`config.mk`:
```
export PLATFORM = ihp-sg13g2
export DESIGN_NAME = pc_sequencer
export DESIGN_NICKNAME = d
export VERILOG_FILES = /design/src/rtl/cpu_pkg.sv /design/src/rtl/next_pc_calc.sv /design/src/rtl/pc_sequencer.sv
export SDC_FILE = /design/constraint.sdc
export NUM_CORES = 1
export LEC_CHECK = 0
export BUFFER_PORTS_ARGS = -buffer_cell sg13g2_buf_4
export CORE_UTILIZATION = 55
export CTS_BUF_LIST = sg13g2_buf_8 sg13g2_buf_16
export DETAILED_ROUTE_END_ITERATION = 16
export PLACE_DENSITY_LB_ADDON = 0.08
export SYNTH_ARGS = -nofsm -noshare
export SYNTH_HDL_FRONTEND = slang
export SYNTH_HIERARCHICAL = 1
export SYNTH_SLANG_ARGS = --single-unit
```
`constraint.sdc`:
```
create_clock -name clk -period 5.1 [get_ports clk]
set_input_delay 1.275 -clock clk [delete_from_list [all_inputs] [get_ports clk]]
set_output_delay 1.275 -clock clk [all_outputs]
set_load 0.01 [all_outputs]
```
`src/rtl/cpu_pkg.sv`:
```
// rtl/cpu_pkg.sv - shared fetch-sequencer types and constants
package cpu_pkg;

    typedef enum logic [1:0] {
        BOOT  = 2'd0,
        FETCH = 2'd1,
        ISSUE = 2'd2
    } seq_state_t;

    localparam int          INSTR_BYTES      = 4;
    localparam logic [31:0] DEFAULT_RESET_PC = 32'h0000_0000;

endpackage

```
`src/rtl/next_pc_calc.sv`:
```
// rtl/next_pc_calc.sv - PC+4 / branch-target adder with sign extension and word alignment
module next_pc_calc
    import cpu_pkg::*;
#(
    parameter int ADDR_WIDTH   = 32,
    parameter int OFFSET_WIDTH = 16
) (
    input  logic [ADDR_WIDTH-1:0]   pc,
    input  logic                    branch_taken,
    input  logic [OFFSET_WIDTH-1:0] branch_offset,
    output logic [ADDR_WIDTH-1:0]   next_pc
);

    logic [ADDR_WIDTH-1:0] pc_plus4;
    logic [ADDR_WIDTH-1:0] offset_ext;
    logic [ADDR_WIDTH-1:0] target;

    assign pc_plus4   = pc + ADDR_WIDTH'(INSTR_BYTES);
    // Word offset becomes a byte offset; sums wrap modulo 2^ADDR_WIDTH.
    assign offset_ext = {{(ADDR_WIDTH-OFFSET_WIDTH){branch_offset[OFFSET_WIDTH-1]}}, branch_offset} << 2;
    assign target     = pc_plus4 + offset_ext;
    assign next_pc    = branch_taken ? {target[ADDR_WIDTH-1:2], 2'b00} : pc_plus4;

endmodule

```
`src/rtl/pc_sequencer.sv`:
```
// rtl/pc_sequencer.sv - program counter and req/ack instruction fetch sequencer
module pc_sequencer
    import cpu_pkg::*;
#(
    parameter int                    ADDR_WIDTH   = 32,
    parameter logic [ADDR_WIDTH-1:0] RESET_PC     = ADDR_WIDTH'(DEFAULT_RESET_PC),
    parameter int                    OFFSET_WIDTH = 16
) (
    input  logic                    clk,
    input  logic                    rst_n,
    input  logic                    branch_mux_ctrl,
    input  logic [OFFSET_WIDTH-1:0] branch_offset,
    input  logic                    stall,
    output logic                    imem_req,
    output logic [ADDR_WIDTH-1:0]   imem_addr,
    input  logic                    imem_ack,
    input  logic [31:0]             imem_rdata,
    output logic                    instr_valid,
    output logic [31:0]             instr_out,
    output logic [ADDR_WIDTH-1:0]   instr_pc,
    output logic [31:0]             retire_count
);

    seq_state_t            state;
    seq_state_t            state_next;
    logic [ADDR_WIDTH-1:0] pc;
    logic [ADDR_WIDTH-1:0] next_pc;
    logic                  do_capture;
    logic                  do_release;

    next_pc_calc #(
        .ADDR_WIDTH   (ADDR_WIDTH),
        .OFFSET_WIDTH (OFFSET_WIDTH)
    ) u_next_pc_calc (
        .pc            (pc),
        .branch_taken  (branch_mux_ctrl),
        .branch_offset (branch_offset),
        .next_pc       (next_pc)
    );

    // pc only moves on release, so it doubles as the stable fetch address.
    assign imem_addr = pc;

    always_comb begin
        state_next = state;
        do_capture = 1'b0;
        do_release = 1'b0;
        case (state)
            BOOT: state_next = FETCH;
            FETCH: begin
                if (imem_req && imem_ack) begin
                    do_capture = 1'b1;
                    state_next = ISSUE;
                end
            end
            ISSUE: begin
                if (!stall) begin
                    do_release = 1'b1;
                    state_next = FETCH;
                end
            end
            default: state_next = BOOT;
        endcase
    end

    always_ff @(posedge clk or negedge rst_n) begin
        if (!rst_n) begin
            state        <= BOOT;
            pc           <= RESET_PC;
            imem_req     <= 1'b0;
            instr_valid  <= 1'b0;
            instr_out    <= '0;
            instr_pc     <= '0;
            retire_count <= '0;
        end else begin
            state    <= state_next;
            imem_req <= (state_next == FETCH);
            if (do_capture) begin
                instr_out   <= imem_rdata;
                instr_pc    <= pc;
                instr_valid <= 1'b1;
            end
            if (do_release) begin
                instr_valid  <= 1'b0;
                pc           <= next_pc;
                retire_count <= retire_count + 32'd1;
            end
        end
    end

endmodule

```
==> results.py, run 1 <==
metrics = {
    "timing": {
        "relSlewSlack_pct": 82.9,
        "grt_setup_unrepaired": "no",
        "fmax_mhz": 295,
        "maxSlewViolCount": 0,
        "hold_violations": 0,
        "drv_fanout": 1,
        "fin_crit_ns": 3.39,
        "skew_ns": 0.0162,
        "fin_setup_tns_ns": 0,
        "tightest_slew_ns": 0.428,
        "setup_slack_ns": 1.71,
        "period_share_pct": 66.5,
        "finalSetupViolations": 0,
    },
    "run_status": {
        "status": "complete, but fails checks",
        "violations": "max-fanout violations",
    },
    "power_and_ir_drop": {
        "pwr-share-clk_pct": 26.1,
        "p_per_area_nw_per_um2": 264,
        "peakVddDrop_mv": 7.16,
        "p_leak_nw": 637,
        "seqPwrFrac_pct": 41.2,
        "sw_frac_of_total_pct": 26.7,
        "p_comb_share_pct": 32.7,
        "power.internal_mw": 3.69,
        "p_switching_mw": 1.35,
    },
    "critical_path": {
        "endpoint_kind": "flop",
        "path_max_fanout": 6,
        "cp.arrival_ns": 3.63,
        "r2r_start": "imem_addr[2]",
        "start_kind": "input pin",
        "crit_type": "in -> reg",
        "cp-startpoint": "branch_offset[1]",
        "worstPathRequired_ns": 5.34,
    },
    "place": {
        "globalplace.congestion": 0.487,
        "portBuffers": 182,
        "post-place-ws_ns": 1.39,
        "dp_hpwl_mm": 24.5,
    },
    "clock_tree": {
        "cts_resized": 0,
        "clkTransAtPathRegs_ns": 0.02,
        "postCtsSetupRepairBufs": 0,
        "cts_tree": "built",
        "root_buffer": "buf_8",
        "htreeDepth": 5,
        "clock_path_buffers": 3,
        "postCtsHoldBufs": 0,
        "clock-sinks": 131,
        "clock_latency_ns": 0.37,
        "cts_buffers": 49,
    },
    "yosys": {
        "synthMuxAreaShare_pct": 12.5,
        "synth_area_um2": 15000,
        "syn-mean-instance-area_um2": 16.9,
        "synthCells": 886,
        "syn_nets": 939,
        "synth_comb_area_leader": "simple AND/OR/NAND/NOR gates",
        "synth_ff_type": "dfrbpq_1",
        "synthSimpleGateAreaFrac_pct": 20.9,
        "ys_types": 35,
        "synth-compound-area-share_pct": 8.00,
        "yosysSeqAreaShare_pct": 42.8,
        "synth_xor_area_share_pct": 9.88,
        "yosys_register_bits": 131,
        "yosysWarnings": 4,
    },
    "cells_and_area": {
        "layout-drive-gt1-share_pct": 21.8,
        "num_antenna_cells": 0,
        "multiInputGateArea_um2": 7680,
        "nNetsFinal": 1184,
        "areaGrowthSynthToFinish_pct": 27.1,
        "fillers": 1220,
        "seqCellArea_um2": 6420,
    },
    "min_path": {
        "hp-class": "reg -> reg",
        "min_from": "retire_count[26]",
    },
    "floorplan": {
        "initial_core_util_pct": 56.0,
        "fp.dieH_um": 200,
        "fp.coreArea_um2": 26800,
        "io_pins": 183,
        "dieArea_um2": 40000,
        "rows": 43,
        "tap_cells": 0,
        "die_x_um": 200,
    },
    "global_routing": {
        "antenna_found_initial": 0,
        "grt_pass1_wl_mm": 49.6,
        "grt.overflow.total": 0,
        "grt_start_max_net_pins": 17,
        "first_global_vias": 7264,
        "gr-usage-all-layers_pct": 10.6,
    },
    "drt": {
        "drt_iter0_markers": 452,
        "first_pass_iters": 4,
        "wl_per_cell_um": 28.1,
        "routed_wl_mm": 31.8,
        "via_per_inst": 6.29,
        "num_vias": 7117,
        "drc": 0,
        "drtAntennaViolNets": 0,
    },
    "flow_run": {
        "drv_cap": 0,
    },
}
[flip-flops by register name (all words and copies together), names as in the netlist]
register,count
imem_addr,32
instr_out,32
instr_pc,32
retire_count,32
state,2
instr_valid,1
[synth_stat cells (12+ instances only)]
cell type | count | area share, %
buf_1 | 38 | 1.8
dfrbpq_1 | 131 | 43
nand4_1 | 23 | 1.7
nor4_1 | 26 | 1.9
xor2_1 | 37 | 3.6
buf_2 | 15 | 0.91
nand2_1 | 80 | 3.9
mux2_1 | 103 | 12
inv_1 | 38 | 1.4
a21oi_1 | 39 | 2.4
nand3_1 | 38 | 2.3
and2_1 | 16 | 0.97
nor3_1 | 22 | 1.3
nor2_1 | 46 | 2.2
xnor2_1 | 65 | 6.3
a221oi_1 | 12 | 1.2
o21ai_1 | 49 | 3.0
[kinds of logic after synthesis]
family	count (synthesis)
AOI/OAI and AO/OA	119
xor gates and xnor gates	102
DFF	131
muxes	103
buffers and inverters	106
and+or+nand+nor	325
[placed cells by master, fill, tap and decap left out]
cell      Yosys  layout
nand2_2       1       1
buf_16        0      16
and4_2        1       1
nand2_1      80      80
buf_1        38      80
nor2_1       46      46
a21oi_1      39      39
a22oi_1       8       8
inv_1        38      41
nor3_1       22      22
nand3_1      38      38
buf_4         9     182
nor2_2        1       1
dfrbpq_1    131     131
and3_2        1       1
xor2_1       37      37
o21ai_1      49      49
nor3_2        1       1
a221oi_1     12      12
and3_1       10      10
a21o_1       11      11
and2_1       16      16
and4_1        9       9
nor4_1       26      26
or4_1         7       7
nor4_2       11      11
nand3b_1      2       2
xnor2_1      65      65
or3_1         9       9
nand4_1      23      23
nand2b_1      9       9
or2_1         8       8
mux2_1      103     103
buf_8         6      33
nor2b_1       4       4
[metrics by stage]
stage	utilization, %	cell area (um2)	instances	hold slack, ns	power, mW
detailed placement	65.5	17500	1080	0.285	3.73
finish	71.2	19000	1132	0.289	5.03
floorplan	-	15000	886	0.281	3.06
global placement	65.5	17500	1080	0.273	3.71
CTS	71.2	19000	1132	0.293	5.06
global route	71.2	19000	1132	0.303	5.28
[worst max-delay path: stages]
cell      delay (ns)
buf_4           0.08
nor3_1          0.05
nor4_2          0.23
a221oi_1        0.12
or4_1           0.31
a21oi_1         0.25
and3_2          0.23
o21ai_1         0.15
buf_1           0.16
a21o_1          0.18
or4_1           0.20
a221oi_1        0.17
xor2_1          0.14
mux2_1          0.10
[metal layers]
| layer | up-vias | track usage, % | wire [um] |
|---|---|---|---|
| Metal5 | - | 0 | 0 |
| Metal3 | 135 | 17.5 | 14700 |
| Metal2 | 3287 | 25.6 | 16400 |
| Metal1 | 3695 | - | - |
| Metal4 | 0 | 0 | 620 |
[path summary, 6_finish.rpt]
kind | end | slack, ns | cells past startpoint
max in group asynchronous | instr_pc[4] | 2.91 | 6
worst min-delay path | retire_count[26] | 0.29 | 1
worst min register to register | retire_count[26] | 0.29 | 1
worst max-delay path | imem_addr[22] | 1.71 | 14
worst max register to register | imem_addr[22] | 2.00 | 14
min in group asynchronous | instr_pc[28] | 1.10 | 1
[layout make-up]
| class | count | area share [%] |
|---|---|---|
| Clock buffer | 49 | 7.90 |
| Clock inverter | 3 | 0.0857 |
| Inverter | 38 | 1.09 |
| Multi-Input combinational cell | 649 | 40.3 |
| Sequential cell | 131 | 33.7 |
| Timing Repair Buffer | 262 | 16.9 |
[power groups by stage]
stage / clock network, mW / logic, mW / registers, mW
2_1_floorplan: 0 / 0.959 / 2.10
3_5_place_dp: 0 / 1.64 / 2.08
4_1_cts: 1.32 / 1.66 / 2.08
3_3_place_gp: 0 / 1.63 / 2.08
5_1_grt: 1.37 / 1.79 / 2.11
6_report: 1.31 / 1.65 / 2.08
Note: power is estimated with default switching activity, not from simulation.
==> run 2, diff against run 1 <==
Clock period 5.1 ns to 3.4 ns, I/O delays scaled along.
==> run 2 against run 1 <==
  * The run still ends with max-fanout violations unresolved
  * Critical path depth decreased by 1
  * Clock-buffer cell count unchanged
  * Clock skew decreased by 0.0036 ns
  * Worst setup slack got worse by 1.4 ns
  * Non-clock buffer count increased by 4
  * Total power increased by 50%
  * Core utilization increased by 0.11 points
  * Largest power group unchanged
==> results.py, run 2 (same netlist as run 1, synthesis figures left out) <==
metrics = {
    "run_status": {
        "status": "complete, but fails checks",
        "violations": "max-fanout violations",
    },
    "critical_path": {
        "cp_cell_sequence": "nand3_1 > nor3_1 > nor2_1 > o21ai_1 > nand3_1 > a21oi_1 > o21ai_1 > buf_1 > a22oi_1 > or3_1 > nand3_1 > xor2_1 > mux2_1",
        "cp_slowest_cell": "nor3_1",
        "cp.arrival_ns": 3.31,
        "crit_type": "reg -> reg",
        "path_max_fanout": 8,
        "cp_num_buf_inv": 1,
        "r2r_cells": 13,
        "path_delay_family": "simple AND/OR/NAND/NOR gates",
        "r2r_slack_ns": 0.33,
        "cp.depth": 13,
        "cp-startpoint": "imem_addr[7]",
        "endpoint_kind": "flop",
        "worstPathRequired_ns": 3.64,
        "start_kind": "flop",
        "cp_slowest_stage_delay_ns": 0.46,
        "r2r_start": "imem_addr[7]",
        "path_common_cell": "nand3_1",
    },
    "clock_tree": {
        "cts_buffers": 49,
        "htreeDepth": 5,
        "cts_resized": 0,
        "postCtsSetupRepairBufs": 0,
        "clock_latency_ns": 0.37,
        "cts_tree": "built",
        "postCtsHoldBufs": 0,
        "clkTransAtPathRegs_ns": 0.02,
        "clock_path_buffers": 3,
        "root_buffer": "buf_8",
        "clock-sinks": 131,
    },
    "flow_run": {
        "drv_cap": 0,
    },
    "cells_and_area": {
        "fin_area_um2": 19100,
        "layout-drive-gt1-share_pct": 21.7,
        "fillers": 1243,
        "areaGrowthSynthToFinish_pct": 27.3,
        "mostFrequentLayoutCell": "buf_4",
        "nNetsFinal": 1188,
        "num_antenna_cells": 0,
        "layout_common_cells": "buf_4 (182), dfrbpq_1 (131), mux2_1 (103)",
    },
    "place": {
        "place_area_um2": 17600,
        "portBuffers": 182,
        "globalplace.congestion": 0.485,
        "dp_hpwl_mm": 24.6,
        "post-place-ws_ns": 0.276,
    },
    "timing": {
        "fin_setup_tns_ns": 0,
        "finalSetupViolations": 0,
        "grt_setup_unrepaired": "no",
        "hold_violations": 0,
        "fin_crit_ns": 3.07,
        "tightest_slew_ns": 0.427,
        "fmax_mhz": 326,
        "period_share_pct": 90.2,
        "relSlewSlack_pct": 83.0,
        "maxSlewViolCount": 0,
        "drv_fanout": 1,
        "whs_ns": 0.285,
        "skew_ns": 0.0126,
        "setup_slack_ns": 0.332,
    },
    "drt": {
        "wl_metal2_mm": 16.8,
        "metal3_length_mm": 14.4,
        "routed_wl_mm": 31.6,
        "wl_per_cell_um": 27.8,
        "via_per_inst": 6.24,
        "drt_iter0_markers": 359,
        "dr_wl_metal4_um": 491,
        "drc": 0,
        "first_pass_iters": 5,
        "drtAntennaViolNets": 0,
        "num_vias": 7088,
    },
    "power_and_ir_drop": {
        "p_switching_mw": 2.01,
        "sw_frac_of_total_pct": 26.6,
        "pwr-share-clk_pct": 25.9,
        "p_leak_nw": 628,
        "p_per_area_nw_per_um2": 396,
        "peakVddDrop_mv": 7.11,
        "seqPwrFrac_pct": 41.2,
        "power.internal_mw": 5.54,
        "p_comb_share_pct": 32.9,
    },
    "floorplan": {
        "rows": 43,
        "fp.coreArea_um2": 26800,
        "initial_core_util_pct": 56.0,
        "tap_cells": 0,
        "die_x_um": 200,
        "fp.dieH_um": 200,
        "io_pins": 183,
        "dieArea_um2": 40000,
    },
    "global_routing": {
        "gr-usage-all-layers_pct": 10.5,
        "antenna_found_initial": 0,
        "first_global_vias": 7206,
        "grt_start_max_net_pins": 17,
        "grt_pass1_wl_mm": 49.4,
        "grt.overflow.total": 0,
    },
    "min_path": {
        "min_from": "retire_count[31]",
        "hp-class": "reg -> reg",
        "min_path_cells": 1,
    },
}
[run 2: cell count changes in the layout (fill, tap and decap cells not counted)]
cell and delta:
buf_1 +4
[run 2: power groups by stage]
stage / Clock [mW] / Combinational (mW) / Sequential (mW)
2_1_floorplan: 0 / 1.44 / 3.15
3_3_place_gp: 0 / 2.45 / 3.12
3_5_place_dp: 0 / 2.47 / 3.13
4_1_cts: 1.97 / 2.49 / 3.12
5_1_grt: 2.05 / 2.71 / 3.17
6_report: 1.95 / 2.48 / 3.11
[run 2: final cells by class]
| type | count | area (um2) | area share [%] |
|---|---|---|---|
| Clock inverter | 3 | 16.3 | 0.0856 |
| Timing Repair Buffer | 266 | 3250 | 17.0 |
| Inverter | 38 | 207 | 1.08 |
| Clock buffer | 49 | 1500 | 7.88 |
| Multi-Input combinational cell | 649 | 7680 | 40.3 |
| Sequential cell | 131 | 6420 | 33.6 |
[run 2: path summary, 6_finish.rpt]
path | endpoint
min reg2reg | retire_count[31]
max reg2reg | imem_addr[29]
min in group asynchronous | imem_addr[30]
max | imem_addr[29]
max in group asynchronous | instr_pc[14]
min | retire_count[31]
[run 2: stage by stage]
step / utilization [%] / std cells / total power, mW
after floorplan: - / 886 / 4.58
after global placement: 65.6 / 1084 / 5.57
after detailed placement: 65.6 / 1084 / 5.60
after CTS: 71.3 / 1136 / 7.58
after global routing: 71.3 / 1136 / 7.93
final: 71.3 / 1136 / 7.55
[run 2: per-layer routing]
layer / up-vias / part of all wire [%] / global-route usage (%)
Metal2: 3258 / 53 / 25.9
Metal5: - / 0.0095 / 0
Metal1: 3704 / - / -
Metal4: 2 / 1.6 / 0
Metal3: 124 / 45 / 17.1
==> run 3, diff against run 2 <==
Settings changed: CORE_UTILIZATION 55 to 52.
==> run 3 against run 2 <==
  * The run still ends with max-fanout violations unresolved
  * Register-to-register slack better by 0.06 ns
  * Sequential power hardly changed
  * Worst setup slack better by 0.056 ns
  * Largest cell class unchanged
  * Critical path depth is 1 lower
  * Combinational power hardly changed
  * Critical path type unchanged
  * Worst hold slack hardly changed
==> results.py, run 3 (same netlist as run 1, synthesis figures left out) <==
metrics = {
    "clock_tree": {
        "cts_buffers": 49,
        "postCtsSetupRepairBufs": 0,
        "postCtsHoldBufs": 0,
        "htreeDepth": 5,
        "cts_resized": 0,
        "clock_latency_ns": 0.37,
        "clock-sinks": 131,
        "clock_path_buffers": 3,
        "cts_tree": "built",
        "root_buffer": "buf_8",
        "clkTransAtPathRegs_ns": 0.02,
    },
    "drt": {
        "metal3_length_mm": 14.4,
        "via_per_inst": 6.31,
        "first_pass_iters": 4,
        "drc": 0,
        "wl_per_cell_um": 28.1,
        "routed_wl_mm": 31.9,
        "num_vias": 7179,
        "dr_wl_metal4_um": 549,
        "wl_metal2_mm": 17.0,
        "drt_iter0_markers": 369,
        "drtAntennaViolNets": 0,
    },
    "place": {
        "place_area_um2": 17600,
        "globalplace.congestion": 0.490,
        "placed_cells": 1085,
        "portBuffers": 182,
        "dp_hpwl_mm": 24.9,
        "post-place-ws_ns": 0.312,
    },
    "floorplan": {
        "tap_cells": 0,
        "die_x_um": 205,
        "dieArea_um2": 41900,
        "initial_core_util_pct": 53.2,
        "fp.dieH_um": 205,
        "rows": 44,
        "io_pins": 183,
        "fp.coreArea_um2": 28200,
    },
    "critical_path": {
        "cp_slowest_stage_delay_ns": 0.47,
        "path_delay_family": "simple AND/OR/NAND/NOR gates",
        "cp_num_buf_inv": 0,
        "start_kind": "flop",
        "path_common_cell": "nand3_1",
        "r2r_slack_ns": 0.39,
        "cp_cell_sequence": "nand3_1 > nor3_1 > nor2_1 > o21ai_1 > nand3_1 > a21oi_1 > o21ai_1 > a221oi_1 > a21oi_1 > nand3_1 > nand4_1 > mux2_1",
        "cp_slowest_cell": "nor3_1",
        "path_max_fanout": 8,
        "cp.arrival_ns": 3.25,
        "worstPathRequired_ns": 3.64,
        "crit_type": "reg -> reg",
        "endpoint_kind": "flop",
    },
    "global_routing": {
        "gr-usage-all-layers_pct": 10.2,
        "antenna_found_initial": 0,
        "first_global_vias": 7353,
        "grt.overflow.total": 0,
        "grt_pass1_wl_mm": 50.1,
        "grt_start_max_net_pins": 17,
    },
    "cells_and_area": {
        "layout_common_cells": "buf_4 (182), dfrbpq_1 (131), mux2_1 (103)",
        "layout-drive-gt1-share_pct": 21.9,
        "nNetsFinal": 1189,
        "mostFrequentLayoutCell": "buf_4",
        "fin_util_pct": 67.7,
        "finalNonFillerCells": 1137,
        "areaGrowthSynthToFinish_pct": 27.3,
        "fin_area_um2": 19100,
        "num_antenna_cells": 0,
    },
    "timing": {
        "maxSlewViolCount": 0,
        "relSlewSlack_pct": 81.6,
        "fin_setup_tns_ns": 0,
        "fmax_mhz": 332,
        "hold_violations": 0,
        "skew_ns": 0.0117,
        "setup_slack_ns": 0.389,
        "period_share_pct": 88.6,
        "drv_fanout": 1,
        "grt_setup_unrepaired": "no",
        "tightest_slew_ns": 0.462,
        "fin_crit_ns": 3.01,
        "finalSetupViolations": 0,
    },
    "run_status": {
        "violations": "max-fanout violations",
        "status": "complete, but fails checks",
    },
    "power_and_ir_drop": {
        "p_per_area_nw_per_um2": 395,
        "peakVddDrop_mv": 6.18,
        "p_leak_nw": 721,
    },
    "min_path": {
        "hp-class": "reg -> reg",
    },
    "flow_run": {
        "drv_cap": 0,
    },
}
## run 3: cell types whose count changed in the layout (fill, tap and decap cells not counted)
cell | before | now
buf_1 | 84 | 83
buf_2 | 0 | 2
## run 3: power breakdown
part	total, mW	switching [mW]	internal [mW]
sequential	3.12	0.301	2.82
clock	1.95	0.558	1.39
combinational	2.46	1.14	1.32
total	7.54	2.00	5.54
## run 3: final cells by class
cell class	count	area (um2)
Fill cell	1343	9090
Timing Repair Buffer	267	3260
Sequential cell	131	6420
Clock inverter	3	16.3
Multi-Input combinational cell	649	7680
Inverter	38	207
Clock buffer	49	1500
## run 3: per-stage QoR
| step | hold slack [ns] | power [mW] |
|---|---|---|
| 2_1_floorplan | 0.281 | 4.58 |
| 6_report | 0.285 | 7.54 |
| 3_3_place_gp | 0.270 | 5.58 |
| 5_1_grt | 0.295 | 7.91 |
| 4_1_cts | 0.287 | 7.58 |
| 3_5_place_dp | 0.277 | 5.60 |
## run 3: final timing paths
| kind | start | end | cells after the start |
|---|---|---|---|
| max in group asynchronous | rst_n | retire_count[15] | 4 |
| hold reg to reg | retire_count[31] | retire_count[31] | 1 |
| setup reg to reg | imem_addr[7] | imem_addr[27] | 12 |
| setup / recovery | imem_addr[7] | imem_addr[27] | 12 |
| min in group asynchronous | rst_n | instr_pc[26] | 1 |
| hold / removal | retire_count[31] | retire_count[31] | 1 |
## run 3: metal layers
metal / part of all wire (%) / global-route usage (%)
Metal5: 0 / 0
Metal4: 1.7 / 0
Metal3: 45 / 16.4
Metal2: 53 / 25.4
